File: src/rtl/alu_pkg.sv
// Shared definitions for the ALU operation sequencer: opcodes, FSM states,
// the queued command layout and the divide-by-zero predicate.
package alu_pkg;

  localparam int DATA_W = 8;
  localparam int SEL_W  = 4;
  localparam int CMD_W  = SEL_W + 2 * DATA_W;

  typedef enum logic [SEL_W-1:0] {
    OP_ADD = 4'b0000,
    OP_SUB = 4'b0001,
    OP_MUL = 4'b0010,
    OP_DIV = 4'b0011,
    OP_MOD = 4'b0100,
    OP_SHL = 4'b0101,
    OP_SHR = 4'b0110,
    OP_ROL = 4'b0111,
    OP_AND = 4'b1000,
    OP_OR  = 4'b1001,
    OP_XOR = 4'b1010,
    OP_NOT = 4'b1011,
    OP_NOR = 4'b1100,
    OP_LT  = 4'b1101,
    OP_GT  = 4'b1110,
    OP_EQ  = 4'b1111
  } alu_op_e;

  typedef enum logic [1:0] {
    ST_IDLE = 2'd0,
    ST_EXEC = 2'd1,
    ST_DONE = 2'd2
  } seq_state_e;

  typedef struct packed {
    logic [SEL_W-1:0]  sel;
    logic [DATA_W-1:0] a;
    logic [DATA_W-1:0] b;
  } alu_cmd_t;

  function automatic logic is_div_by_zero(input logic [SEL_W-1:0]  sel,
                                          input logic [DATA_W-1:0] b);
    return (sel == OP_DIV) && (b == '0);
  endfunction

endpackage

File: src/rtl/alu_cmd_fifo.sv
// Command queue for the sequencer: DEPTH entries, head visible on rdata.
// Pointers carry one extra bit so full and empty can be told apart.
module alu_cmd_fifo
  import alu_pkg::*;
#(
  parameter int DEPTH = 4,
  parameter int WIDTH = CMD_W
) (
  input  logic             clk,
  input  logic             rst_n,
  input  logic             push,
  input  logic             pop,
  input  logic [WIDTH-1:0] wdata,
  output logic [WIDTH-1:0] rdata,
  output logic             full,
  output logic             empty
);

  localparam int PTR_W = $clog2(DEPTH);

  logic [PTR_W:0]   wr_ptr_q, wr_ptr_d;
  logic [PTR_W:0]   rd_ptr_q, rd_ptr_d;
  logic [WIDTH-1:0] mem_q [DEPTH];
  logic [WIDTH-1:0] mem_d [DEPTH];
  logic             do_push;
  logic             do_pop;

  // Same index with differing wrap bits means the writer has lapped the reader.
  assign full  = (wr_ptr_q[PTR_W] != rd_ptr_q[PTR_W]) &&
                 (wr_ptr_q[PTR_W-1:0] == rd_ptr_q[PTR_W-1:0]);
  assign empty = (wr_ptr_q == rd_ptr_q);

  assign do_push = push && !full;
  assign do_pop  = pop && !empty;
  assign rdata   = mem_q[rd_ptr_q[PTR_W-1:0]];

  always_comb begin
    wr_ptr_d = wr_ptr_q;
    rd_ptr_d = rd_ptr_q;
    mem_d    = mem_q;
    if (do_push) begin
      mem_d[wr_ptr_q[PTR_W-1:0]] = wdata;
      wr_ptr_d = wr_ptr_q + (PTR_W+1)'(1);
    end
    if (do_pop) begin
      rd_ptr_d = rd_ptr_q + (PTR_W+1)'(1);
    end
  end

  always_ff @(posedge clk) begin
    if (!rst_n) begin
      wr_ptr_q <= '0;
      rd_ptr_q <= '0;
    end else begin
      wr_ptr_q <= wr_ptr_d;
      rd_ptr_q <= rd_ptr_d;
    end
  end

  always_ff @(posedge clk) begin
    mem_q <= mem_d;
  end

endmodule

File: src/rtl/alu_op_sequencer.sv
// Queues ALU commands, drives them one at a time into an external ALU,
// captures each result and hands it to the consumer with valid/ready.
module alu_op_sequencer
  import alu_pkg::*;
#(
  parameter int FIFO_DEPTH = 4
) (
  input  logic              clk,
  input  logic              rst_n,
  input  logic              cmd_valid,
  output logic              cmd_ready,
  input  logic [SEL_W-1:0]  cmd_sel,
  input  logic [DATA_W-1:0] cmd_a,
  input  logic [DATA_W-1:0] cmd_b,
  output logic [DATA_W-1:0] alu_a,
  output logic [DATA_W-1:0] alu_b,
  output logic [SEL_W-1:0]  alu_sel,
  input  logic [DATA_W-1:0] alu_out,
  input  logic              alu_carry,
  output logic              res_valid,
  input  logic              res_ready,
  output logic [DATA_W-1:0] res_data,
  output logic              res_carry,
  output logic              res_err,
  output logic [15:0]       ops_done
);

  seq_state_e        state_q, state_d;
  logic [DATA_W-1:0] alu_a_q, alu_a_d;
  logic [DATA_W-1:0] alu_b_q, alu_b_d;
  logic [SEL_W-1:0]  alu_sel_q, alu_sel_d;
  logic [DATA_W-1:0] res_data_q, res_data_d;
  logic              res_carry_q, res_carry_d;
  logic              res_err_q, res_err_d;
  logic [15:0]       ops_done_q, ops_done_d;

  alu_cmd_t cmd_in;
  alu_cmd_t fifo_head;
  logic     fifo_full;
  logic     fifo_empty;
  logic     fifo_pop;

  assign cmd_in    = {cmd_sel, cmd_a, cmd_b};
  assign cmd_ready = !fifo_full;

  alu_cmd_fifo #(
    .DEPTH (FIFO_DEPTH),
    .WIDTH (CMD_W)
  ) u_cmd_fifo (
    .clk   (clk),
    .rst_n (rst_n),
    .push  (cmd_valid),
    .pop   (fifo_pop),
    .wdata (cmd_in),
    .rdata (fifo_head),
    .full  (fifo_full),
    .empty (fifo_empty)
  );

  always_comb begin
    state_d     = state_q;
    alu_a_d     = alu_a_q;
    alu_b_d     = alu_b_q;
    alu_sel_d   = alu_sel_q;
    res_data_d  = res_data_q;
    res_carry_d = res_carry_q;
    res_err_d   = res_err_q;
    ops_done_d  = ops_done_q;
    fifo_pop    = 1'b0;

    unique case (state_q)
      ST_IDLE: begin
        if (!fifo_empty) begin
          fifo_pop = 1'b1;
          state_d  = ST_EXEC;
        end
      end
      ST_EXEC: begin
        // Divide by zero overrides whatever the external ALU produced.
        if (is_div_by_zero(alu_sel_q, alu_b_q)) begin
          res_data_d  = 8'hFF;
          res_carry_d = 1'b0;
          res_err_d   = 1'b1;
        end else begin
          res_data_d  = alu_out;
          res_carry_d = (alu_sel_q == OP_ADD) && alu_carry;
          res_err_d   = 1'b0;
        end
        state_d = ST_DONE;
      end
      ST_DONE: begin
        if (res_ready) begin
          ops_done_d = ops_done_q + 16'd1;
          if (!fifo_empty) begin
            fifo_pop = 1'b1;
            state_d  = ST_EXEC;
          end else begin
            state_d = ST_IDLE;
          end
        end
      end
      default: state_d = ST_IDLE;
    endcase

    if (fifo_pop) begin
      alu_a_d   = fifo_head.a;
      alu_b_d   = fifo_head.b;
      alu_sel_d = fifo_head.sel;
    end
  end

  always_ff @(posedge clk) begin
    if (!rst_n) begin
      state_q     <= ST_IDLE;
      alu_a_q     <= '0;
      alu_b_q     <= '0;
      alu_sel_q   <= '0;
      res_data_q  <= '0;
      res_carry_q <= 1'b0;
      res_err_q   <= 1'b0;
      ops_done_q  <= '0;
    end else begin
      state_q     <= state_d;
      alu_a_q     <= alu_a_d;
      alu_b_q     <= alu_b_d;
      alu_sel_q   <= alu_sel_d;
      res_data_q  <= res_data_d;
      res_carry_q <= res_carry_d;
      res_err_q   <= res_err_d;
      ops_done_q  <= ops_done_d;
    end
  end

  assign alu_a     = alu_a_q;
  assign alu_b     = alu_b_q;
  assign alu_sel   = alu_sel_q;
  assign res_valid = (state_q == ST_DONE);
  assign res_data  = res_data_q;
  assign res_carry = res_carry_q;
  assign res_err   = res_err_q;
  assign ops_done  = ops_done_q;

endmodule

File: config.mk
export PLATFORM = ihp-sg13g2
export DESIGN_NAME = alu_op_sequencer
export DESIGN_NICKNAME = d
export VERILOG_FILES = /design/src/rtl/alu_pkg.sv /design/src/rtl/alu_cmd_fifo.sv /design/src/rtl/alu_op_sequencer.sv
export SDC_FILE = /design/constraint.sdc
export NUM_CORES = 1
export LEC_CHECK = 0
export BUFFER_PORTS_ARGS = -buffer_cell sg13g2_buf_2
export CELL_PAD_IN_SITES_DETAIL_PLACEMENT = 0
export CELL_PAD_IN_SITES_GLOBAL_PLACEMENT = 1
export CORE_MARGIN = 25
export CORE_UTILIZATION = 45
export CTS_CLUSTER_DIAMETER = 30
export DETAILED_ROUTE_END_ITERATION = 6
export PLACE_DENSITY = 0.85
export SYNTH_ARGS = -nofsm -noshare
export SYNTH_HDL_FRONTEND = slang
export SYNTH_SLANG_ARGS = --single-unit
File: constraint.sdc
create_clock -name clk -period 2.2 [get_ports clk]
set_clock_uncertainty 0.1 [all_clocks]
set_input_delay 0.55 -clock clk [delete_from_list [all_inputs] [get_ports clk]]
set_output_delay 0.55 -clock clk [all_outputs]
set_load 0.1 [all_outputs]
==> qor.yml, run 1 <==
cts:
  root_buffer: "buf_8"
  cts_buffers: 49
  cts_max_path_buffers: 3
  cts_tree: "done"
  htreeDepth: 5
  hold_buffers: 0
  clock_latency_ps: 370
  postCtsSetupBuffers: 0
  clkSinkCount: 134
  clkTransAtPathRegs_ps: 30
  cts_resized: 0
run_status:
  violations: "max-fanout violations"
  status: "finished, violations left"
min_path:
  hold_depth: 2
  hold_class: "reg -> reg"
  hold_path_end: "alu_a[5]$_SDFFE_PN0P_"
  hold_path.startpoint: "alu_a[5]$_SDFFE_PN0P_"
worst_setup_path:
  worst-path-max-fanout: 7
  reg2regPathDepth: 5
  start_kind: "register"
  r2r-start: "u_cmd_fifo.rd_ptr_q[0]$_SDFFE_PN0P_"
  slowest_delay_ps: 270
  rrSetupSlack_ps: 630
  crit_path_end_kind: "output pin"
  worstPathCellList: "xnor2_1 -> and3_1 -> inv_1 -> buf_2"
  critPathSlowestCell: "dfrbpq_1"
  crit_type: "reg -> out"
  required_ps: 1550
  r2r-end: "alu_b[4]$_SDFFE_PN0P_"
  cp.arrival_ps: 1360
placement:
  place_area_mm2: 0.0128
  port_buffers: 80
  pre_cts_ws_ps: 552
  gp_congestion: 0.522
  dpl.hpwl_mm: 15.4
pwr:
  peakVddDrop_v: 0.00840
  sequentialPowerShare_pct: 46.2
  p_clk_share_pct: 31.1
  p_sw_share_pct: 26.9
  p_int_mw: 7.17
  power_mw: 9.80
  leakage_nw: 731
  p_switching_mw: 2.63
  p_per_area_mw_per_mm2: 684
  pwr-share-comb_pct: 22.6
global_route:
  antenna_found_initial: 0
  grt.overflow.total: 0
  use_metal2_pct: 15.6
  grt_max_degree: 17
  grtUsagemetal3_pct: 10.8
  grt_busiest_layer: "Metal2"
  grt_pass1_wl_mm: 31.7
  track_usage_pct: 6.49
  use_metal4_pct: 0
  grt_pass1_vias: 4647
timing:
  finalCriticalPeriod_ps: 2010
  slew_viol_final: 0
  rsz0062_at_grt: "false"
  worst_slack_ps: 187
  fin_crit_sh_pct: 91.5
  timing.final.setup_violations: 0
  maxSlewHeadroom_pct: 83.6
  worst_slew_pin_slew_ps: 410
  setup_tns_ps: 0
  hold_viol: 0
  drv_fanout: 1
  max_freq_mhz: 497
synth:
  ys_seq_area_share_pct: 58.2
  syn-mean-instance-area_um2: 23.6
  synth_area_leader_cell: "dfrbpq_1"
  synth.area.top_cells: "dfrbpq_1 (58%), mux2_1 (14%), mux4_1 (6.8%), nand4_1 (2.8%), o21ai_1 (2.6%)"
  synth_cells: 479
  synth_warnings: 1
  netlist.area_leader.share_pct: 58.2
  yosysUniqueCellTypes: 29
  syn-cell-area_mm2: 0.0113
  synth_seq_cells: 134
  synth_ff_type: "dfrbpq_1"
die:
  initial_core_util_pct: 46.1
  pin_count: 81
  n_tap_cell: 0
  die-area_mm2: 0.0434
  num_rows: 41
  core_area_mm2: 0.0245
  die_h_um: 208
  die_w_um: 208
cells_and_area:
  post-route-util_pct: 58.5
  nets: 780
  diodes: 0
  multiInputGateArea_mm2: 0.00416
  area_growth_pct: 26.9
  drive_above_1_share_pct: 18.2
  design_area_mm2: 0.0143
  seqCellArea_mm2: 0.00656
  final.fill_count: 1255
route:
  drt-wirelength-per-cell_um: 27.4
  drc: 0
  dr_total_vias: 4276
  vias_per_cell: 5.69
  first_pass_iters: 4
  drt_wl_total_mm: 20.6
  antenna_left: 0
  drt_iter0_markers: 177
flow_run:
  drv_cap: 0
## cell usage in the layout (no fill, tap or decap), types with 6 or more instances in the layout
| cell | Yosys | routed |
|---|---|---|
| tiehi | 1 | 134 |
| dfrbpq_1 | 134 | 134 |
| nor2_1 | 31 | 31 |
| nor4_1 | 9 | 9 |
| mux4_1 | 20 | 20 |
| inv_1 | 10 | 16 |
| buf_16 | 0 | 16 |
| and2_1 | 8 | 8 |
| buf_2 | 3 | 82 |
| o21ai_1 | 32 | 32 |
| nand3_1 | 6 | 6 |
| mux2_1 | 85 | 85 |
| buf_8 | 11 | 33 |
| xnor2_1 | 12 | 12 |
| buf_1 | 20 | 41 |
| nor3_1 | 10 | 10 |
| nand4_1 | 29 | 29 |
| nand2_1 | 29 | 29 |
## power by group through the flow
| stage | Clock (mW) | Sequential, mW | Combinational [mW] |
|---|---|---|---|
| finish | 3.05 | 4.53 | 2.22 |
| global placement | 0 | 4.53 | 2.20 |
| global route | 3.20 | 4.60 | 2.36 |
| CTS | 3.08 | 4.54 | 2.23 |
| floorplan | 0 | 5.24 | 1.05 |
| detailed placement | 0 | 4.57 | 2.22 |
## layer usage
metal	routed length [um]	up-vias
Metal2	10600	1948
Metal1	-	2263
Metal3	9640	63
Metal4	347	2
Metal5	1	-
## metrics by stage
stage / cells / hold WS, ps
2_1_floorplan: 612 / 199
6_report: 751 / 188
3_5_place_dp: 696 / 188
4_1_cts: 751 / 194
5_1_grt: 751 / 211
3_3_place_gp: 696 / 186
## final cells by class
type | count | area share, %
Sequential cell | 134 | 45.8
Multi-Input combinational cell | 295 | 29.0
Clock buffer | 49 | 10.5
Timing Repair Buffer | 123 | 7.27
Tie cell | 134 | 6.79
Inverter | 10 | 0.380
Clock inverter | 6 | 0.228
## synth_stat cells, types with 4 or more instances
cell and instances:
dfrbpq_1 134, mux2_1 85, o21ai_1 32, nor2_1 31
nand2_1 29, nand4_1 29, buf_1 20, mux4_1 20
xnor2_1 12, buf_8 11, inv_1 10, nor3_1 10
nor4_1 9, and2_1 8, nand3_1 6, a21oi_1 5
buf_4 5, nand3b_1 4, xor2_1 4
## worst max path at each step
stage / startpoint / endpoint / slack (ps) / depth (start not counted)
floorplan: state_q[1]$_SDFFE_PN0P_ / ops_done[2]$_SDFFE_PN0P_ / 610 / 4
global placement: cmd_valid / u_cmd_fifo.mem_q[48]$_DFFE_PP_ / 580 / 5
detailed placement: cmd_valid / u_cmd_fifo.mem_q[50]$_DFFE_PP_ / 550 / 5
CTS: u_cmd_fifo.wr_ptr_q[0]$_SDFFE_PN0P_ / cmd_ready / 170 / 4
global route: u_cmd_fifo.wr_ptr_q[1]$_SDFFE_PN0P_ / cmd_ready / 90 / 4
finish: u_cmd_fifo.wr_ptr_q[0]$_SDFFE_PN0P_ / cmd_ready / 190 / 4
## sequential cells by signal, indices dropped and copies added (netlist names)
name	count
u_cmd_fifo.mem_q	80
alu_b	8
state_q	2
alu_a	8
res_carry	1
u_cmd_fifo.rd_ptr_q	3
res_data	8
u_cmd_fifo.wr_ptr_q	3
alu_sel	4
res_err	1
ops_done	16
## cells by family (layout without fill, tap and decap cells)
| group | after synthesis | in the layout | synth area share (%) |
|---|---|---|---|
| XOR/XNOR | 16 | 16 | 2.06 |
| buffers and inverters | 49 | 188 | 4.95 |
| multiplexers | 105 | 105 | 20.4 |
| flip-flops | 134 | 134 | 58.2 |
| other | 1 | 134 | 0.0643 |
| AND/OR/NAND/NOR | 136 | 136 | 11.3 |
| AO/OA/AOI/OAI | 38 | 38 | 3.10 |
## critical path, delay by kind of cell, from the launching register on
family	cells	cell delay, ps
buffers and inverters	2	310
AND/OR/NAND/NOR	1	270
XOR/XNOR	1	140
flip-flops	1	270
Note: power is estimated with default switching activity, not from simulation.
==> run 2, diff against run 1 <==
CORE_UTILIZATION = 53   (was 45)
PLACE_DENSITY = 0.95   (was 0.85)
==> qor.yml, run 2 (same netlist as run 1, synthesis figures left out) <==
timing:
  hold_ws_ps: 189  # +0.933 ps
  slew_viol_final: 0  # unchanged
  worst_slack_ps: 132  # -54.5 ps
  timing.final.setup_violations: 0  # unchanged
  setup_tns_ps: 0  # unchanged
  worst_slew_pin_slew_ps: 423  # +13.3 ps
  max_freq_mhz: 484  # -2.6%
  drv_fanout: 1  # unchanged
  hold_viol: 0  # unchanged
  finalCriticalPeriod_ps: 2070  # +54.5 ps
  fin_crit_sh_pct: 94.0  # +2.5 points
  rsz0062_at_grt: "false"
  maxSlewHeadroom_pct: 83.1  # -0.53 points
pwr:
  leakage_nw: 518  # -29%
  p_per_area_mw_per_mm2: 682  # -0.34%
  peakVddDrop_v: 0.0116  # +38%
worst_setup_path:
  crit_start: "u_cmd_fifo.rd_ptr_q[0]$_SDFFE_PN0P_"
  start_kind: "register"
  crit_type: "reg -> out"
  crit_path_end_kind: "output pin"
  r2r-start: "u_cmd_fifo.rd_ptr_q[0]$_SDFFE_PN0P_"
  worst-path-max-fanout: 8  # +1
  cp.arrival_ps: 1420  # +60 ps
  required_ps: 1550  # about the same
cts:
  postCtsSetupBuffers: 0  # unchanged
  hold_buffers: 0  # unchanged
  root_buffer: "buf_8"
  cts_tree: "done"
  cts_resized: 0  # unchanged
  clock_latency_ps: 370  # about the same
  htreeDepth: 5  # unchanged
  clkSinkCount: 134  # unchanged
  clkTransAtPathRegs_ps: 20  # about the same
  cts_buffers: 49  # unchanged
  cts_max_path_buffers: 3  # unchanged
run_status:
  status: "finished, violations left"
  violations: "max-fanout violations"
route:
  drt-wirelength-per-cell_um: 26.7  # -2.5%
  first_pass_iters: 4  # unchanged
  drt_iter0_markers: 278  # +57%
  drt_wl_total_mm: 20.1  # -2.4%
  drt-metal2-wl_mm: 10.6  # +0.22%
  vias_per_cell: 5.67  # -0.34%
  route.metal3.wl_mm: 9.07  # -5.9%
  antenna_left: 0  # unchanged
  dr_wl_metal4_um: 381  # +9.8%
  drc: 0  # unchanged
  dr_total_vias: 4267  # -0.21%
cells_and_area:
  nets: 781  # +0.13%
  mostFrequentLayoutCells: "dfrbpq_1 (134), tiehi (134), mux2_1 (85)"
  regMostFlops: "u_cmd_fifo.mem_q"
  drive_above_1_share_pct: 18.0  # -0.29 points
  largest_register_ff_count: 80  # unchanged
  post-route-util_pct: 68.8  # +10 points
  area_growth_pct: 27.3
  final.fill_count: 900  # -28%
  diodes: 0  # unchanged
global_route:
  grt.overflow.total: 0  # unchanged
  grt_pass1_vias: 4584  # -1.4%
  grt_pass1_wl_mm: 31.6  # -0.59%
  grt_max_degree: 17  # unchanged
  grtUsagemetal3_pct: 11.5  # +0.69 points
  antenna_found_initial: 0  # unchanged
  use_metal4_pct: 0.206  # +0.21 points
  use_metal2_pct: 17.5  # +1.9 points
  grt_busiest_layer: "Metal2"
  track_usage_pct: 7.14  # +0.65 points
die:
  pin_count: 81  # unchanged
  num_rows: 38  # -7.3%
  n_tap_cell: 0  # unchanged
  die-area_mm2: 0.0384  # -12%
  initial_core_util_pct: 54.0  # +7.9 points
  die_w_um: 196  # -6.0%
  core_area_mm2: 0.0209  # -15%
  die_h_um: 196  # -6.0%
placement:
  pre_cts_ws_ps: 526  # -25.8 ps
  dpl.hpwl_mm: 14.8  # -3.7%
  port_buffers: 80  # unchanged
  gp_congestion: 0.558  # +6.9%
flow_run:
  drv_cap: 0  # unchanged
min_path:
  hold_path.startpoint: "alu_a[4]$_SDFFE_PN0P_"
  hold_class: "reg -> reg"
## run 2: area by class of cell
cell class | instances | area [um^2] | share of cell area, %
sequential | 134 | 6560 | 45.7
multi-input combinational | 295 | 4160 | 28.9
clock buffer | 49 | 1500 | 10.5
timing repair buffer | 124 | 1080 | 7.53
tie | 134 | 973 | 6.77
inverter | 10 | 54.4 | 0.379
clock inverter | 6 | 32.7 | 0.227
## run 2: per-layer routing
| metal | part of all wire [%] | vias up |
|---|---|---|
| Metal2 | 53 | 1939 |
| Metal5 | 0.090 | - |
| Metal3 | 45 | 60 |
| Metal4 | 1.9 | 6 |
| Metal1 | - | 2262 |
## run 2: power by group
part / switching [mW] / total, mW / internal (mW)
combinational: 1.45 / 2.22 / 0.770
sequential: 0.295 / 4.53 / 4.24
clock: 0.888 / 3.05 / 2.16
total: 2.63 / 9.80 / 7.17
## run 2: through the flow
step	instance area, um^2	power, mW	instances
CTS	14400	9.84	752
global placement	12800	6.71	697
finish	14400	9.80	752
detailed placement	12800	6.77	697
global route	14400	10.1	752
floorplan	12300	6.29	612
## run 2: worst paths after layout
kind                             end  slack, ps  cells past startpoint
min reg2reg    alu_a[4]$_SDFFE_PN0P_        190                      2
min            alu_a[4]$_SDFFE_PN0P_        190                      2
max                        cmd_ready        130                      4
max reg2reg  alu_sel[0]$_SDFFE_PN0P_        560                      5
## run 2: worst max-delay path, cell delays in order, from the launching register on
cell and delay, ps:
dfrbpq_1 330, xnor2_1 160, and3_1 270, inv_1 170
buf_16 130
==> run 3, diff against run 2 <==
CORE_UTILIZATION = 54   (was 53)
CTS_BUF_LIST = sg13g2_buf_8   (was default)
PLACE_DENSITY = default   (was 0.95)
PLACE_DENSITY_LB_ADDON = 0.1   (was default)
==> qor.yml, run 3 (same netlist as run 1, synthesis figures left out) <==
timing:
  max_freq_mhz: 511  # +5.7%
  setup_tns_ps: 0  # unchanged
  maxSlewHeadroom_pct: 83.2  # +0.099 points
  fin_crit_sh_pct: 88.9  # -5.1 points
  finalCriticalPeriod_ps: 1960  # -111 ps
  hold_viol: 0  # unchanged
  worst_slew_pin_slew_ps: 421  # -2.47 ps
  slew_viol_final: 0  # unchanged
  rsz0062_at_grt: "false"
  timing.final.setup_violations: 0  # unchanged
  drv_fanout: 1  # unchanged
worst_setup_path:
  critPathSlowestCell: "dfrbpq_1"
  reg2regPathDepth: 5  # unchanged
  worst-path-stages: 4  # unchanged
  crit_path_end_kind: "output pin"
  start_kind: "register"
  crit_family: "buffers and inverters"
  crit_type: "reg -> out"
  slowest_delay_ps: 260  # -70 ps
  worst-path-max-fanout: 7  # -1
  required_ps: 1550  # about the same
  cp_num_buf_inv: 2  # unchanged
  cp.arrival_ps: 1310  # -110 ps
  worstPathCellList: "xnor2_1 -> and3_1 -> inv_1 -> buf_2"
cells_and_area:
  largest_register_ff_count: 80  # unchanged
  diodes: 0  # unchanged
  drive_above_1_share_pct: 18.6  # +0.62 points
  nets: 783  # +0.26%
  regMostFlops: "u_cmd_fifo.mem_q"
  final.fill_count: 909  # +1.0%
  mostFrequentLayoutCells: "dfrbpq_1 (134), tiehi (134), mux2_1 (85)"
  area_growth_pct: 24.1
flow_run:
  drv_cap: 0  # unchanged
cts:
  clkSinkCount: 134  # unchanged
  htreeDepth: 5  # unchanged
  clkTransAtPathRegs_ps: 20  # about the same
  cts_resized: 0  # unchanged
  cts_tree: "done"
  hold_buffers: 0  # unchanged
  root_buffer: "buf_8"
  cts_max_path_buffers: 3  # unchanged
  postCtsSetupBuffers: 0  # unchanged
  clock_latency_ps: 300  # -70 ps
  cts_buffers: 49  # unchanged
die:
  die_w_um: 195  # -0.69%
  n_tap_cell: 0  # unchanged
  die-area_mm2: 0.0379  # -1.4%
  initial_core_util_pct: 56.0  # +2.0 points
  pin_count: 81  # unchanged
  num_rows: 37  # -2.6%
  die_h_um: 195  # -0.69%
  core_area_mm2: 0.0201  # -3.6%
placement:
  gp_congestion: 0.544  # -2.5%
  dpl.hpwl_mm: 14.6  # -1.7%
  port_buffers: 80  # unchanged
route:
  vias_per_cell: 5.59  # -1.4%
  drc: 0  # unchanged
  drt_iter0_markers: 197  # -29%
  dr_total_vias: 4218  # -1.1%
  drt-wirelength-per-cell_um: 25.6  # -4.0%
  antenna_left: 0  # unchanged
  first_pass_iters: 4  # unchanged
  drt_wl_total_mm: 19.3  # -3.7%
min_path:
  hold_depth: 2  # unchanged
  hold_class: "reg -> reg"
pwr:
  peakVddDrop_v: 0.0189  # +63%
  power_mw: 9.15  # -6.7%
  p_per_area_mw_per_mm2: 653  # -4.3%
  leakage_nw: 480  # -7.3%
global_route:
  antenna_found_initial: 0  # unchanged
  grt.overflow.total: 0  # unchanged
  grt_pass1_vias: 4547  # -0.81%
  use_metal2_pct: 17.0  # -0.51 points
  grtUsagemetal3_pct: 11.3  # -0.18 points
  track_usage_pct: 6.93  # -0.21 points
  grt_busiest_layer: "Metal2"
  grt_max_degree: 17  # unchanged
  grt_pass1_wl_mm: 30.6  # -3.1%
  use_metal4_pct: 0  # -0.21 points
run_status:
  status: "finished, violations left"
  violations: "max-fanout violations"
[run 3: cell count changes in the layout (fill, tap and decap cells not counted)]
cell,previous run,this run
buf_1,44,41
buf_4,0,1
buf_8,33,49
buf_16,17,0
buf_2,79,84
[run 3: stage by stage]
stage	std cells	utilization, %	worst slack, ps	hold slack (ps)	cell area [um^2]
floorplan	612	-	613	199	12300
global placement	699	63.7	473	182	12800
detailed placement	699	63.7	455	188	12800
CTS	754	69.6	225	194	14000
global route	754	69.6	124	212	14000
finish	754	69.6	243	189	14000
[run 3: final timing paths]
kind	to	from	slack (ps)
worst max-delay path	cmd_ready	u_cmd_fifo.wr_ptr_q[0]$_SDFFE_PN0P_	240
worst min register to register	alu_a[3]$_SDFFE_PN0P_	alu_a[3]$_SDFFE_PN0P_	190
worst min-delay path	alu_a[3]$_SDFFE_PN0P_	alu_a[3]$_SDFFE_PN0P_	190
worst max register to register	alu_a[0]$_SDFFE_PN0P_	u_cmd_fifo.rd_ptr_q[0]$_SDFFE_PN0P_	480
[run 3: worst register-to-register path: stages, from the launching register on]
cell and delay, ps:
dfrbpq_1 200, buf_1 320, buf_1 430, mux4_1 300, nand4_1 180, o21ai_1 70
[run 3: routing by layer]
metal,wire length [um],vias to the layer above
Metal1,-,2266
Metal2,10400,1918
Metal3,8820,34
Metal4,144,0
Metal5,0,-
[run 3: report_power, final]
group | internal (mW) | total [mW] | switching [mW]
logic | 0.774 | 2.23 | 1.45
registers | 4.24 | 4.51 | 0.268
clock network | 1.63 | 2.41 | 0.779
[run 3: cell type report]
cell class,instances,area [um^2],area share [%]
timing repair buffer,126,1070,7.67
multi-input combinational,295,4160,29.7
inverter,10,54.4,0.389
clock inverter,6,32.7,0.233
sequential,134,6560,46.9
tie,134,973,6.94
clock buffer,49,1160,8.25
